`config.mk`:
```
export PLATFORM = ihp-sg13g2
export DESIGN_NAME = dmem_arbiter_flat
export DESIGN_NICKNAME = d
export VERILOG_FILES = /design/src/rtl/dmem_arb_pkg.sv /design/src/rtl/dmem_arbiter_if.sv /design/src/rtl/dmem_arb_pick.sv /design/src/rtl/dmem_arbiter.sv /design/src/flat_wrapper.sv
export SDC_FILE = /design/constraint.sdc
export NUM_CORES = 1
export LEC_CHECK = 0
export ABC_AREA = 1
export BUFFER_PORTS_ARGS = -buffer_cell sg13g2_buf_1
export CAP_MARGIN = 20
export CORE_AREA = 24 24 87 90
export DETAILED_ROUTE_END_ITERATION = 10
export DIE_AREA = 0 0 111 114
export PLACE_DENSITY = 0.66
export SLEW_MARGIN = 20
export SYNTH_ARGS = -nofsm -noshare
export SYNTH_HDL_FRONTEND = slang
export SYNTH_SLANG_ARGS = --single-unit
```
`constraint.sdc`:
```
create_clock -name clk -period 2.9 [get_ports clk]
set_input_delay 0.58 -clock clk [delete_from_list [all_inputs] [get_ports clk]]
set_output_delay 0.58 -clock clk [all_outputs]
set_load 0.005 [all_outputs]
```
`src/rtl/dmem_arb_pkg.sv`:
```
// Shared constants for the dmem arbiter: port ids and default bus widths.
package dmem_arb_pkg;

    localparam int ADDR_W_DEF    = 8;
    localparam int DATA_W_DEF    = 8;
    localparam int MAX_BURST_DEF = 4;

    localparam logic PORT_C = 1'b0;
    localparam logic PORT_L = 1'b1;

    // Index of each port's bit in the two-bit read-pending vector.
    localparam int RD_C = 0;
    localparam int RD_L = 1;

    function automatic logic other_port(input logic p);
        return (p == PORT_C) ? PORT_L : PORT_C;
    endfunction

endpackage

```
`src/rtl/dmem_arbiter_if.sv`:
```
// Bundle of both requester ports plus the dmem-side signals.
// master: requesters and memory environment; slave: the arbiter.
interface dmem_arbiter_if
    import dmem_arb_pkg::*;
#(
    parameter int ADDR_W = ADDR_W_DEF,
    parameter int DATA_W = DATA_W_DEF
);

    logic              c_req;
    logic              c_we;
    logic [ADDR_W-1:0] c_addr;
    logic [DATA_W-1:0] c_wdata;
    logic              c_gnt;
    logic              c_rvalid;
    logic [DATA_W-1:0] c_rdata;

    logic              l_req;
    logic              l_we;
    logic [ADDR_W-1:0] l_addr;
    logic [DATA_W-1:0] l_wdata;
    logic              l_gnt;
    logic              l_rvalid;
    logic [DATA_W-1:0] l_rdata;

    logic [ADDR_W-1:0] dmem_addr;
    logic [DATA_W-1:0] read_val;
    logic              REDMEM;
    logic [DATA_W-1:0] dmem_data;

    modport master (
        output c_req, c_we, c_addr, c_wdata,
        input  c_gnt, c_rvalid, c_rdata,
        output l_req, l_we, l_addr, l_wdata,
        input  l_gnt, l_rvalid, l_rdata,
        input  dmem_addr, read_val, REDMEM,
        output dmem_data
    );

    modport slave (
        input  c_req, c_we, c_addr, c_wdata,
        output c_gnt, c_rvalid, c_rdata,
        input  l_req, l_we, l_addr, l_wdata,
        output l_gnt, l_rvalid, l_rdata,
        output dmem_addr, read_val, REDMEM,
        input  dmem_data
    );

endinterface

```
`src/rtl/dmem_arb_pick.sv`:
```
// Combinational grant decision. A lone requester always wins; under
// contention the current owner keeps the port until it has taken
// MAX_BURST consecutive grants, then the other port gets it.
module dmem_arb_pick
    import dmem_arb_pkg::*;
#(
    parameter int MAX_BURST = MAX_BURST_DEF,
    parameter int CNT_W     = $clog2(MAX_BURST + 1)
) (
    input  logic             c_req,
    input  logic             l_req,
    input  logic             owner,
    input  logic [CNT_W-1:0] burst_cnt,
    output logic             gnt_c,
    output logic             gnt_l
);

    logic winner;

    // Pick at most one port; c and l grants are mutually exclusive by construction.
    always_comb begin
        gnt_c  = 1'b0;
        gnt_l  = 1'b0;
        winner = owner;
        if (c_req && l_req) begin
            if (burst_cnt < CNT_W'(MAX_BURST)) begin
                winner = owner;
            end else begin
                winner = other_port(owner);
            end
            gnt_c = (winner == PORT_C);
            gnt_l = (winner == PORT_L);
        end else begin
            gnt_c = c_req;
            gnt_l = l_req;
        end
    end

endmodule

```
`src/rtl/dmem_arbiter.sv`:
```
// Shares a single-port dmem between the CPU (C) and the loader (L).
// One access per cycle, grants are combinational, read data returns
// one cycle after the grant straight from the dmem registered output.
module dmem_arbiter
    import dmem_arb_pkg::*;
#(
    parameter int ADDR_W    = ADDR_W_DEF,
    parameter int DATA_W    = DATA_W_DEF,
    parameter int MAX_BURST = MAX_BURST_DEF
) (
    input  logic           clk,
    input  logic           reset_arb,
    dmem_arbiter_if.slave  bus
);

    localparam int CNT_W = $clog2(MAX_BURST + 1);

    logic             owner_q;
    logic             owner_d;
    logic [CNT_W-1:0] burst_cnt_q;
    logic [CNT_W-1:0] burst_cnt_d;
    logic [1:0]       rd_pend_q;
    logic [1:0]       rd_pend_d;

    logic             gnt_c;
    logic             gnt_l;
    logic             gnt_any;
    logic             gnt_port;
    logic             c_rvalid;
    logic             l_rvalid;

    dmem_arb_pick #(
        .MAX_BURST (MAX_BURST),
        .CNT_W     (CNT_W)
    ) u_pick (
        .c_req     (bus.c_req),
        .l_req     (bus.l_req),
        .owner     (owner_q),
        .burst_cnt (burst_cnt_q),
        .gnt_c     (gnt_c),
        .gnt_l     (gnt_l)
    );

    assign gnt_any  = gnt_c | gnt_l;
    assign gnt_port = gnt_l ? PORT_L : PORT_C;

    // Burst bookkeeping: count consecutive grants to the owner, restart on a
    // hand-over, and clear on any idle cycle so a pause gives a fresh burst.
    always_comb begin
        owner_d     = owner_q;
        burst_cnt_d = burst_cnt_q;
        if (gnt_any) begin
            if (gnt_port == owner_q) begin
                if (burst_cnt_q != CNT_W'(MAX_BURST)) begin
                    burst_cnt_d = burst_cnt_q + CNT_W'(1);
                end
            end else begin
                owner_d     = gnt_port;
                burst_cnt_d = CNT_W'(1);
            end
        end else begin
            burst_cnt_d = '0;
        end
    end

    // Remember which port issued a read this cycle so its data can be steered back next cycle.
    always_comb begin
        rd_pend_d       = 2'b00;
        rd_pend_d[RD_C] = gnt_c & ~bus.c_we;
        rd_pend_d[RD_L] = gnt_l & ~bus.l_we;
    end

    // Drive dmem from the granted port; an idle cycle becomes a harmless read of address 0.
    always_comb begin
        bus.dmem_addr = '0;
        bus.read_val  = '0;
        bus.REDMEM    = 1'b0;
        if (gnt_c) begin
            bus.dmem_addr = bus.c_addr;
            bus.read_val  = bus.c_wdata;
            bus.REDMEM    = bus.c_we;
        end else if (gnt_l) begin
            bus.dmem_addr = bus.l_addr;
            bus.read_val  = bus.l_wdata;
            bus.REDMEM    = bus.l_we;
        end
    end

    // Arbitration state register with synchronous reset.
    always_ff @(posedge clk) begin
        if (reset_arb) begin
            owner_q     <= PORT_C;
            burst_cnt_q <= '0;
            rd_pend_q   <= 2'b00;
        end else begin
            owner_q     <= owner_d;
            burst_cnt_q <= burst_cnt_d;
            rd_pend_q   <= rd_pend_d;
        end
    end

    // A read issued just before reset must not surface while reset is held,
    // so the pending flags are masked by reset as well as cleared by it.
    assign c_rvalid = rd_pend_q[RD_C] & ~reset_arb;
    assign l_rvalid = rd_pend_q[RD_L] & ~reset_arb;

    assign bus.c_gnt    = gnt_c;
    assign bus.l_gnt    = gnt_l;
    assign bus.c_rvalid = c_rvalid;
    assign bus.l_rvalid = l_rvalid;
    assign bus.c_rdata  = c_rvalid ? bus.dmem_data : '0;
    assign bus.l_rdata  = l_rvalid ? bus.dmem_data : '0;

endmodule

```
`src/flat_wrapper.sv`:
```
// flat-port wrapper written by rule: the top's interface ports become plain ports
module dmem_arbiter_flat import dmem_arb_pkg::*;
#(
    parameter int ADDR_W    = ADDR_W_DEF,
    parameter int DATA_W    = DATA_W_DEF,
    parameter int MAX_BURST = MAX_BURST_DEF
)
  (clk, reset_arb, bus_c_req, bus_c_we, bus_c_addr, bus_c_wdata, bus_c_gnt, bus_c_rvalid, bus_c_rdata, bus_l_req, bus_l_we, bus_l_addr, bus_l_wdata, bus_l_gnt, bus_l_rvalid, bus_l_rdata, bus_dmem_addr, bus_read_val, bus_REDMEM, bus_dmem_data);
  dmem_arbiter_if #(.ADDR_W(ADDR_W), .DATA_W(DATA_W)) bus_i ();
  input  logic clk;
  input  logic reset_arb;
  input wire logic [$bits(bus_i.c_req)-1:0] bus_c_req;
  input wire logic [$bits(bus_i.c_we)-1:0] bus_c_we;
  input wire logic [$bits(bus_i.c_addr)-1:0] bus_c_addr;
  input wire logic [$bits(bus_i.c_wdata)-1:0] bus_c_wdata;
  output wire logic [$bits(bus_i.c_gnt)-1:0] bus_c_gnt;
  output wire logic [$bits(bus_i.c_rvalid)-1:0] bus_c_rvalid;
  output wire logic [$bits(bus_i.c_rdata)-1:0] bus_c_rdata;
  input wire logic [$bits(bus_i.l_req)-1:0] bus_l_req;
  input wire logic [$bits(bus_i.l_we)-1:0] bus_l_we;
  input wire logic [$bits(bus_i.l_addr)-1:0] bus_l_addr;
  input wire logic [$bits(bus_i.l_wdata)-1:0] bus_l_wdata;
  output wire logic [$bits(bus_i.l_gnt)-1:0] bus_l_gnt;
  output wire logic [$bits(bus_i.l_rvalid)-1:0] bus_l_rvalid;
  output wire logic [$bits(bus_i.l_rdata)-1:0] bus_l_rdata;
  output wire logic [$bits(bus_i.dmem_addr)-1:0] bus_dmem_addr;
  output wire logic [$bits(bus_i.read_val)-1:0] bus_read_val;
  output wire logic [$bits(bus_i.REDMEM)-1:0] bus_REDMEM;
  input wire logic [$bits(bus_i.dmem_data)-1:0] bus_dmem_data;
  assign bus_i.c_req = bus_c_req;
  assign bus_i.c_we = bus_c_we;
  assign bus_i.c_addr = bus_c_addr;
  assign bus_i.c_wdata = bus_c_wdata;
  assign bus_c_gnt = bus_i.c_gnt;
  assign bus_c_rvalid = bus_i.c_rvalid;
  assign bus_c_rdata = bus_i.c_rdata;
  assign bus_i.l_req = bus_l_req;
  assign bus_i.l_we = bus_l_we;
  assign bus_i.l_addr = bus_l_addr;
  assign bus_i.l_wdata = bus_l_wdata;
  assign bus_l_gnt = bus_i.l_gnt;
  assign bus_l_rvalid = bus_i.l_rvalid;
  assign bus_l_rdata = bus_i.l_rdata;
  assign bus_dmem_addr = bus_i.dmem_addr;
  assign bus_read_val = bus_i.read_val;
  assign bus_REDMEM = bus_i.REDMEM;
  assign bus_i.dmem_data = bus_dmem_data;
  dmem_arbiter #(.ADDR_W(ADDR_W), .DATA_W(DATA_W), .MAX_BURST(MAX_BURST)) u_core (.clk(clk), .reset_arb(reset_arb), .bus(bus_i));
endmodule
```
# Word level (Yosys, flattened, before mapping)
# Cells that the tools add are included.
# totals
regBits,6
input_bits,46
output_inout_bits,37
wordCells,40
# op_classes
addsub,1
order_cmp,1
eq_ne,3
mux,16
bitwise,11
reduce_logical,4
# ops
cell,count
8-bit two-way mux,6
1-bit two-way mux,10
1-bit NOT,6
1-bit bitwise AND,4
"3-bit by 1-bit adder with 3-bit output, second input constant",1
"3-bit < comparator, second input constant",1
"3-bit inequality test, second input constant",1
3-bit OR reduction,1
"2-bit inequality test, second input constant",1
2-bit AND reduction,1
2-bit OR reduction,1
1-bit == test,1
1-bit logical AND,1
1-bit OR,1

# Depth between registers and ports, before layout
# Gate-level depths: netlist of the first run.
# depth
word_depth,8
ltp_mapped,8
ltp_nobuf,8

# Cells and area by module
# From an unflattened synthesis of the first run, not the netlist that was laid out.
# hier_totals
hier_cells,121
hier_area_um2,1188.4
# by_module_without_submodules
mod,instances,cells_each,area_per_inst_um2,seq_area_each_um2
dmem_arbiter,1,113,1124.9,293.9
dmem_arb_pick,1,8,63.5,0.0

# Least setup slack after synthesis of the first run
# Ideal clock, no wire load.
# synth_timing
path_type,input to output
from,input port bus_c_req
to,output port bus_dmem_addr[1]
t_arrival_ps,1090
required_time_ps,2320
slack_ps,1230
cell_stages,5
path_buffers,1
cell_sequence,nand3_1 -> nand2_2 -> nand2_2 -> buf_8 -> o21ai_1
# synth_between
elab_chain_len,4
word_cells_on_any_way,5
cone_classes,mux (4); reduce/logical (1)
# synth_rtl
element,line,text
"start, declared",flat_wrapper.sv:12,input wire logic [$bits(bus_i.c_req)-1:0] bus_c_req;
1-bit logical AND,dmem_arb_pick.sv:25,if (c_req && l_req) begin
1-bit two-way mux,dmem_arb_pick.sv:25,
8-bit two-way mux,dmem_arbiter.sv:82,end else if (gnt_l) begin
8-bit two-way mux (*),dmem_arbiter.sv:78,if (gnt_c) begin
"end, declared",flat_wrapper.sv:26,output wire logic [$bits(bus_i.dmem_addr)-1:0] bus_dmem_addr;
# Mark *: on every way between the ends. The rest lies on a longest branch, timed or not.

# Worst setup path in the final report of the first run
# layout_timing
from,input port bus_c_req
to,output port bus_dmem_addr[7]
# Same word-level chain as after synthesis.

==> results of run 1 <==
-- metrics by stage --
step	util (%)	hold slack [ns]	cell area (um2)
finish	47.9	0.327	1820
global placement	47.2	0.318	1790
detailed placement	47.2	0.319	1790
floorplan	-	0.304	1190
global route	47.9	0.343	1820
CTS	47.9	0.330	1820
-- cells by family (layout without fill, tap and decap cells) --
kind of cell              count (synthesis)  after routing
other                                     1              6
xor gates and xnor gates                  2              2
buffers and inverters                    38            127
DFF                                       6              6
AOI/OAI and AO/OA                        21             21
and+or+nand+nor                          50             50
-- power by group through the flow --
| stage | Combinational (W) | Clock, W | Sequential, W |
|---|---|---|---|
| floorplan | 0.0000293 | 0 | 0.000119 |
| global placement | 0.0000607 | 0 | 0.000119 |
| detailed placement | 0.0000612 | 0 | 0.000119 |
| CTS | 0.0000615 | 0.0000382 | 0.000118 |
| global route | 0.0000697 | 0.0000418 | 0.000118 |
| finish | 0.0000608 | 0.0000365 | 0.000118 |
-- final timing paths --
path	start	to	slack, ns	cells past startpoint
max	bus_c_req	bus_dmem_addr[7]	0.89	9
min	u_core.burst_cnt_q[0]	u_core.burst_cnt_q[1]	0.33	2
max reg2reg	u_core.burst_cnt_q[2]	u_core.burst_cnt_q[1]	2.02	8
min reg2reg	u_core.burst_cnt_q[0]	u_core.burst_cnt_q[1]	0.33	2
-- layout make-up --
type	count	area share [%]
timing repair buffer	88	35.1
multi-input combinational	73	33.7
tie	6	2.39
clock buffer	3	1.49
inverter	36	11.3
sequential	6	16.1
-- state kept, by name, indices dropped and copies added, names as in the netlist --
| name | flops |
|---|---|
| u_core.burst_cnt_q | 3 |
| u_core.owner_q | 1 |
| u_core.rd_pend_q | 2 |
-- critical path, delay by kind of cell --
kind            cells  cell delay [ns]
buf+inv             5             0.56
simple gates        3             0.25
compound gates      1             0.05
-- per-layer routing --
layer	GRT usage, %	up-vias	part of all wire, %
Metal1	-	530	-
Metal2	8.48	372	39
Metal3	9.83	10	61
Metal4	0	0	0.39
Metal5	0	-	0
-- placed cells by master (no fill, tap or decap), drive strengths merged --
master	count
a21oi	3
buf	91
dfrbpq	6
inv	36
nand2	27
nand3	3
nor2	18
nor3	2
o21ai	18
tiehi	6
xnor2	2
==> run_results.csv, run 1 <==
group,metric,value,unit
yosys,synthXorXnorAreaFrac,2.52,%
die,rows,16,
yosys,seq_area_frac_synth,25.5,%
pwr,leakage,127,nW
yosys,synthSimpleGateAreaFrac,34.2,%
timing,finalHoldViolCount,0,
die,die_h,114,um
pwr,p_clk_share,16.9,%
setup_path,critPathSlowestCell,"buf_1",
timing,layout_setup_ws,0.889,ns
yosys,yosys_most_used_dff,"dfrbpq_1",
cells_and_area,multi_input_area,613,um2
outcome,status,"complete, no violations",
cts,path_clk_slew,0.04,ns
yosys,yosys-top-cells-area,"dfrbpq_1 26%, inv_1 16%, nand2_1 14%",
die,ios,83,
yosys,synth_comb_area_leader,"simple AND/OR/NAND/NOR gates",
routing,wl_metal4,17,um
timing,finalSetupViolCount,0,
routing,wl_metal3,2630,um
cells_and_area,area_growth,58.1,%
yosys,synth_compound_area_share,16.5,%
yosys,synth.top_cells.by_count,"33 x inv_1, 23 x nand2_1, 18 x nor2_1, 18 x o21ai_1, 6 x dfrbpq_1",
timing,tightest_slew,0.168,ns
die,design.core.area,3800,um2
routing,post_drt_wl_per_cell,20.4,um
setup_path,critical_path_class,"primary input to output port",
pwr,p_comb_share,28.2,%
cts,ctsHoldBuffers,0,
placement,place_inst,209,
setup_path,cp_max_fo,8,
routing,dr.first_iter.drc_count,33,
pwr,pwr-share-seq,54.8,%
timing,slew_headroom,93.3,%
cts,ctsResizeCount,0,
pwr,vdd_drop_max,0.00157,V
cells_and_area,num-fill-cells,266,
cells_and_area,drive_above_1_share,5.19,%
routing,final_antenna_net_count,0,
yosys,synth_cell_types,16,
worst_hold_path,hold_path_class,"flip-flop to flip-flop",
timing,slew_violations,0,
cells_and_area,fin_cells,212,
routing,drcViolationCount,0,
setup_path,crit_path_end_kind,"output port",
flow_run,maxCapViolCount,0,
pwr,internal-power,0.000163,W
die,start_util,30.3,%
die,taps,0,
yosys,avgSynthCellArea,9.76,um2
routing,wl_metal2,1680,um
cts,htreeDepth,1,
cells_and_area,seq_area,294,um2
pwr,cellPowerDensity,118,nW/um2
setup_path,critPathLaunchType,"primary input",
cts,cts.sinks,6,
yosys,synth.largest_area_cell,"dfrbpq_1",
placement,placement.io_buffers,82,
global_route,gr-total-overflow,0,
global_route,grt_pass1_wl,6180,um
yosys,synth_top_area_share,25.5,%
yosys,yosysMostFrequentCell,"inv_1",
cts,post-cts-setup-buffer-count,0,
timing,skew,0.00203,ns
setup_path,required,2.32,ns
routing,drt_wl_total,4330,um
pwr,power.net_switching,0.0000523,W
routing,route.vias.total,912,
setup_path,path_cells,"buf_1 > nand3_1 > nand2_2 > inv_2 > buf_1 > buf_1 > nand2_1 > o21ai_1 > buf_1",
placement,routabilityCongestion,0.605,
cells_and_area,antenna_cells,0,
yosys,syn_area,1150,um2
global_route,grt_max_degree,9,
timing,max_freq,0.497,GHz
cts,clk-insertion-delay-late,0.14,ns
routing,vias_per_cell,4.30,
yosys,ys_seq_elements,6,
setup_path,cpMostUsedCell,"buf_1",
setup_path,slowest_delay,0.17,ns
cts,numCtsBuffers,3,
timing,drv_fanout,0,
cells_and_area,finalNetCount,260,
die,fp.dieW,111,um
placement,dpl.hpwl,4050,um
global_route,grt_pass1_vias,945,
yosys,synth.area.mux_share,0,%
yosys,syn_inst,118,
timing,rsz0062_at_grt,"false",
pwr,p_total,0.000216,W
timing,finalCritPeriodShare,69.3,%
global_route,antenna_found_initial,0,
routing,dr.pass1.iters,4,
timing,setup-tns-final,0,ns
cts,cts_tree,"done",
yosys,ys_warn_count,1,
placement,dpl_worst_slack,0.883,ns
timing,min_period,2.01,ns
global_route,grt_use_total,4.65,%
cts,clockBufferDepth,2,
cts,clock-root-buffer,"buf_2",
pwr,sw_frac_of_total,24.3,%
setup_path,cp.arrival,1.43,ns
die,die-area,12700,um2
Power figures use the tool's default switching activity.
==> run 2, diff against run 1 <==
- clock period: 2.9 -> 2.1 ns (I/O delays scaled with it)
==> run_results.csv, run 2 (synthesized netlist as in run 1, its figures left out) <==
group,metric,value,unit
die,start_util,30.3,%
timing,slew_violations,0,
timing,slew_headroom,94.2,%
pwr,power.net_switching,0.0000748,W
cells_and_area,final_common_cell,"buf_1",
cells_and_area,fin_util,48.1,%
setup_path,critPathTopFamily,"buffers and inverters",
cells_and_area,drive_above_1_share,5.16,%
timing,min_period,1.64,ns
placement,placement.io_buffers,82,
die,fp.dieW,111,um
die,ios,83,
routing,final_antenna_net_count,0,
routing,drcViolationCount,0,
timing,hold_ws,0.325,ns
pwr,vdd_drop_max,0.000631,V
die,rows,16,
cts,post-cts-setup-buffer-count,0,
setup_path,crit_path_end_kind,"output port",
timing,finalSetupViolCount,0,
placement,routabilityCongestion,0.605,
timing,finalHoldViolCount,0,
cts,cts_tree,"done",
routing,route.vias.total,885,
timing,skew,0.00249,ns
cts,clk-insertion-delay-late,0.14,ns
cts,clockBufferDepth,2,
routing,drt_wl_total,4350,um
die,die_h,114,um
timing,tightest_slew,0.145,ns
pwr,cellPowerDensity,164,nW/um2
placement,dpl_cell_area,1800,um2
timing,max_freq,0.608,GHz
pwr,pwr-share-seq,54.2,%
global_route,grt_pass1_wl,6420,um
die,die-area,12700,um2
placement,place_inst,210,
cells_and_area,largest_reg_flops,3,
routing,post_drt_wl_per_cell,20.4,um
routing,wl_metal2,1690,um
timing,rsz0062_at_grt,"false",
cells_and_area,num-fill-cells,264,
global_route,antenna_found_initial,0,
pwr,leakage,127,nW
cts,ctsResizeCount,0,
pwr,p_clk_share,17.7,%
setup_path,path_cells,"buf_1 > nand3_1 > nand2_2 > nand2_2 > buf_1 > o21ai_1 > buf_1",
setup_path,critPathSlowestCell,"buf_1",
setup_path,cp_max_fo,8,
outcome,status,"complete, no violations",
pwr,internal-power,0.000226,W
cells_and_area,finalNetCount,261,
global_route,grt_max_degree,9,
setup_path,required,1.68,ns
setup_path,critPathBufInv,3,
setup_path,cp.arrival,1.22,ns
cells_and_area,area_growth,58.7,%
global_route,gr-total-overflow,0,
cts,numCtsBuffers,3,
cells_and_area,top_regs,"u_core.burst_cnt_q x3, u_core.rd_pend_q x2, u_core.owner_q x1",
setup_path,critPathLaunchType,"primary input",
timing,drv_fanout,0,
routing,wl_metal4,8,um
cts,path_clk_slew,0.04,ns
pwr,p_comb_share,28.1,%
die,taps,0,
routing,wl_metal3,2660,um
cells_and_area,antenna_cells,0,
setup_path,critical_path_class,"primary input to output port",
pwr,sw_frac_of_total,24.9,%
cts,ctsHoldBuffers,0,
flow_run,maxCapViolCount,0,
routing,vias_per_cell,4.15,
cts,clock-root-buffer,"buf_2",
timing,finalCritPeriodShare,78.3,%
cts,cts.sinks,6,
routing,dr.pass1.iters,4,
cells_and_area,layout_common_cells,"89 x buf_1, 33 x inv_1, 23 x nand2_1",
placement,dpl.hpwl,3990,um
cells_and_area,final_cell_area,1830,um2
cells_and_area,fin_cells,213,
die,design.core.area,3800,um2
setup_path,cpMostUsedCell,"buf_1",
global_route,grt_use_total,4.82,%
worst_hold_path,hold_path_class,"flip-flop to flip-flop",
timing,setup-tns-final,0,ns
setup_path,slowest_delay,0.16,ns
cts,htreeDepth,1,
routing,dr.first_iter.drc_count,45,
cells_and_area,top_register,"u_core.burst_cnt_q",
global_route,grt_pass1_vias,912,
==> run 2: area by class of cell <==
| type | count | area (um2) | share of cell area, % |
|---|---|---|---|
| timing repair buffer | 89 | 646 | 35.3 |
| multi-input combinational | 73 | 613 | 33.5 |
| clock buffer | 3 | 27.2 | 1.49 |
| inverter | 36 | 205 | 11.2 |
| tie | 6 | 43.5 | 2.38 |
| sequential | 6 | 294 | 16.1 |
==> run 2: power groups by stage <==
stage,combinational (W),clock (W),sequential (W)
3_3_place_gp,0.0000845,0,0.000165
6_report,0.0000844,0.0000531,0.000163
3_5_place_dp,0.0000849,0,0.000165
2_1_floorplan,0.0000404,0,0.000164
4_1_cts,0.0000853,0.0000546,0.000163
5_1_grt,0.0000973,0.0000611,0.000163
==> run 2: layer usage <==
layer / up-vias / part of all wire [%] / global-route usage, %
Metal3: 4 / 61 / 9.63
Metal2: 350 / 39 / 9.56
Metal4: 0 / 0.18 / 0
Metal5: - / 0 / 0
Metal1: 531 / - / -
==> run 2: final timing paths <==
path	startpoint	endpoint	slack (ns)	cells after the start
min reg2reg	u_core.burst_cnt_q[0]	u_core.burst_cnt_q[1]	0.33	2
min	u_core.burst_cnt_q[0]	u_core.burst_cnt_q[1]	0.33	2
max	bus_c_req	bus_read_val[5]	0.46	7
max reg2reg	u_core.owner_q	u_core.rd_pend_q[0]	1.11	7
==> run 2: through the flow <==
step	power, W	worst slack [ns]
3_3_place_gp	0.000249	0.486
2_1_floorplan	0.000205	0.750
3_5_place_dp	0.000250	0.462
6_report	0.000300	0.456
5_1_grt	0.000322	0.345
4_1_cts	0.000303	0.459
==> run 2: worst min-delay path, stage by stage (launching register included) <==
cell	delay, ns
dfrbpq_1	0.19
xnor2_1	0.07
nor2_1	0.03
==> run 3, diff against run 2 <==
- PLACE_DENSITY: 0.66 -> 0.68
- clock period: 2.1 -> 1.45 ns (I/O delays scaled with it)
==> run_results.csv, run 3 (synthesized netlist as in run 1, its figures left out) <==
group,metric,value,unit
setup_path,path_cells,"inv_4 > nand2_2 > nand3_1 > nand2_2 > nand2_2 > buf_2 > o21ai_1 > buf_1",
timing,setup-tns-final,0,ns
cells_and_area,top_regs,"u_core.burst_cnt_q x3, u_core.rd_pend_q x2, u_core.owner_q x1",
global_route,gr-total-overflow,0,
die,rows,16,
global_route,grt_use_total,4.73,%
cts,clk-insertion-delay-late,0.14,ns
routing,dr.first_iter.drc_count,31,
routing,drt_wl_total,4300,um
placement,dpl_worst_slack,0.109,ns
setup_path,critPathBufInv,3,
cts,clockBufferDepth,2,
cells_and_area,antenna_cells,0,
setup_path,critPathTopFamily,"simple AND/OR/NAND/NOR gates",
routing,route.vias.total,891,
cts,ctsHoldBuffers,0,
placement,dpl.hpwl,4020,um
worst_hold_path,hp-start,"bus_l_we",
cells_and_area,final_common_cell,"buf_1",
setup_path,reg2reg_from,"u_core.burst_cnt_q[2]",
cells_and_area,area_growth,59.7,%
die,design.core.area,3800,um2
cells_and_area,largest_reg_flops,3,
timing,tightest_slew,0.145,ns
setup_path,required,1.16,ns
timing,max_freq,0.766,GHz
timing,finalHoldViolCount,0,
timing,skew,0.00232,ns
setup_path,crit_path_end_kind,"output port",
timing,rsz0062_at_grt,"false",
placement,routabilityCongestion,0.597,
setup_path,cp_max_fo,8,
setup_path,cpMostUsedCell,"nand2_2",
die,fp.dieW,111,um
pwr,vdd_drop_max,0.00196,V
cts,path_clk_slew,0.04,ns
pwr,p_total,0.000437,W
setup_path,cp.arrival,1.01,ns
routing,post_drt_wl_per_cell,20.2,um
pwr,cellPowerDensity,237,nW/um2
outcome,status,"complete, no violations",
setup_path,cp-startpoint,"u_core.burst_cnt_q[2]",
routing,final_antenna_net_count,0,
placement,placement.io_buffers,82,
timing,slew_headroom,94.2,%
cts,htreeDepth,1,
cells_and_area,drive_above_1_share,7.98,%
global_route,grt_max_degree,9,
setup_path,critical_path_class,"flip-flop to output port",
die,die_h,114,um
cells_and_area,layout_common_cells,"85 x buf_1, 33 x inv_1, 23 x nand2_1",
routing,vias_per_cell,4.18,
worst_hold_path,hold_path_class,"primary input to flip-flop",
cells_and_area,top_register,"u_core.burst_cnt_q",
setup_path,critPathLaunchType,"flip-flop",
setup_path,slowest_delay,0.21,ns
pwr,leakage,126,nW
setup_path,critPathSlowestCell,"dfrbpq_2",
die,ios,83,
cells_and_area,fin_util,48.4,%
cts,numCtsBuffers,3,
timing,layout_setup_ws,0.145,ns
routing,dr.pass1.iters,3,
cts,clock-root-buffer,"buf_2",
cts,cts_tree,"done",
die,start_util,30.3,%
timing,finalSetupViolCount,0,
routing,drcViolationCount,0,
die,die-area,12700,um2
timing,slew_violations,0,
timing,finalCritPeriodShare,90.0,%
cts,cts.sinks,6,
global_route,grt_pass1_wl,6240,um
global_route,antenna_found_initial,0,
cells_and_area,finalNetCount,261,
timing,drv_fanout,0,
global_route,grt_pass1_vias,881,
flow_run,maxCapViolCount,0,
timing,min_period,1.30,ns
die,taps,0,
==> run 3: stage by stage <==
stage          hold slack [ns]  cell area [um2]  instances
2_1_floorplan            0.304             1190        123
3_3_place_gp             0.310             1800        210
3_5_place_dp             0.322             1800        210
4_1_cts                  0.287             1830        213
5_1_grt                  0.294             1840        213
6_report                 0.289             1840        213
==> run 3: final timing paths <==
check / end / slack [ns] / cells past startpoint
min reg2reg: u_core.burst_cnt_q[1] / 0.33 / 2
max reg2reg: u_core.burst_cnt_q[1] / 0.63 / 8
min: u_core.rd_pend_q[1] / 0.29 / 2
max: bus_read_val[7] / 0.15 / 8
==> run 3: layout make-up <==
cell class,count,area (um2)
timing repair buffer,89,653
multi-input combinational,73,613
clock buffer,3,27.2
tie,6,43.5
inverter,36,205
sequential,6,298
fill,256,1960
==> run 3: where the power goes <==
| part | internal (W) | switching [W] |
|---|---|---|
| Clock | 0.0000405 | 0.0000348 |
| Sequential | 0.000233 | 0.00000365 |
| Combinational | 0.0000553 | 0.0000689 |
| Total | 0.000329 | 0.000107 |
==> run 3: routing by layer <==
layer	routed length [um]	vias up	global-route usage, %
Metal1	-	534	-
Metal2	1640	353	8.99
Metal3	2660	4	9.75
Metal4	3	0	0
Metal5	0	-	0
==> run 3: timing repair <==
action                     in CTS  in global routing
setup buffers                   0                  0
setup endpoints to repair       0                 17
resized for setup               0                  6
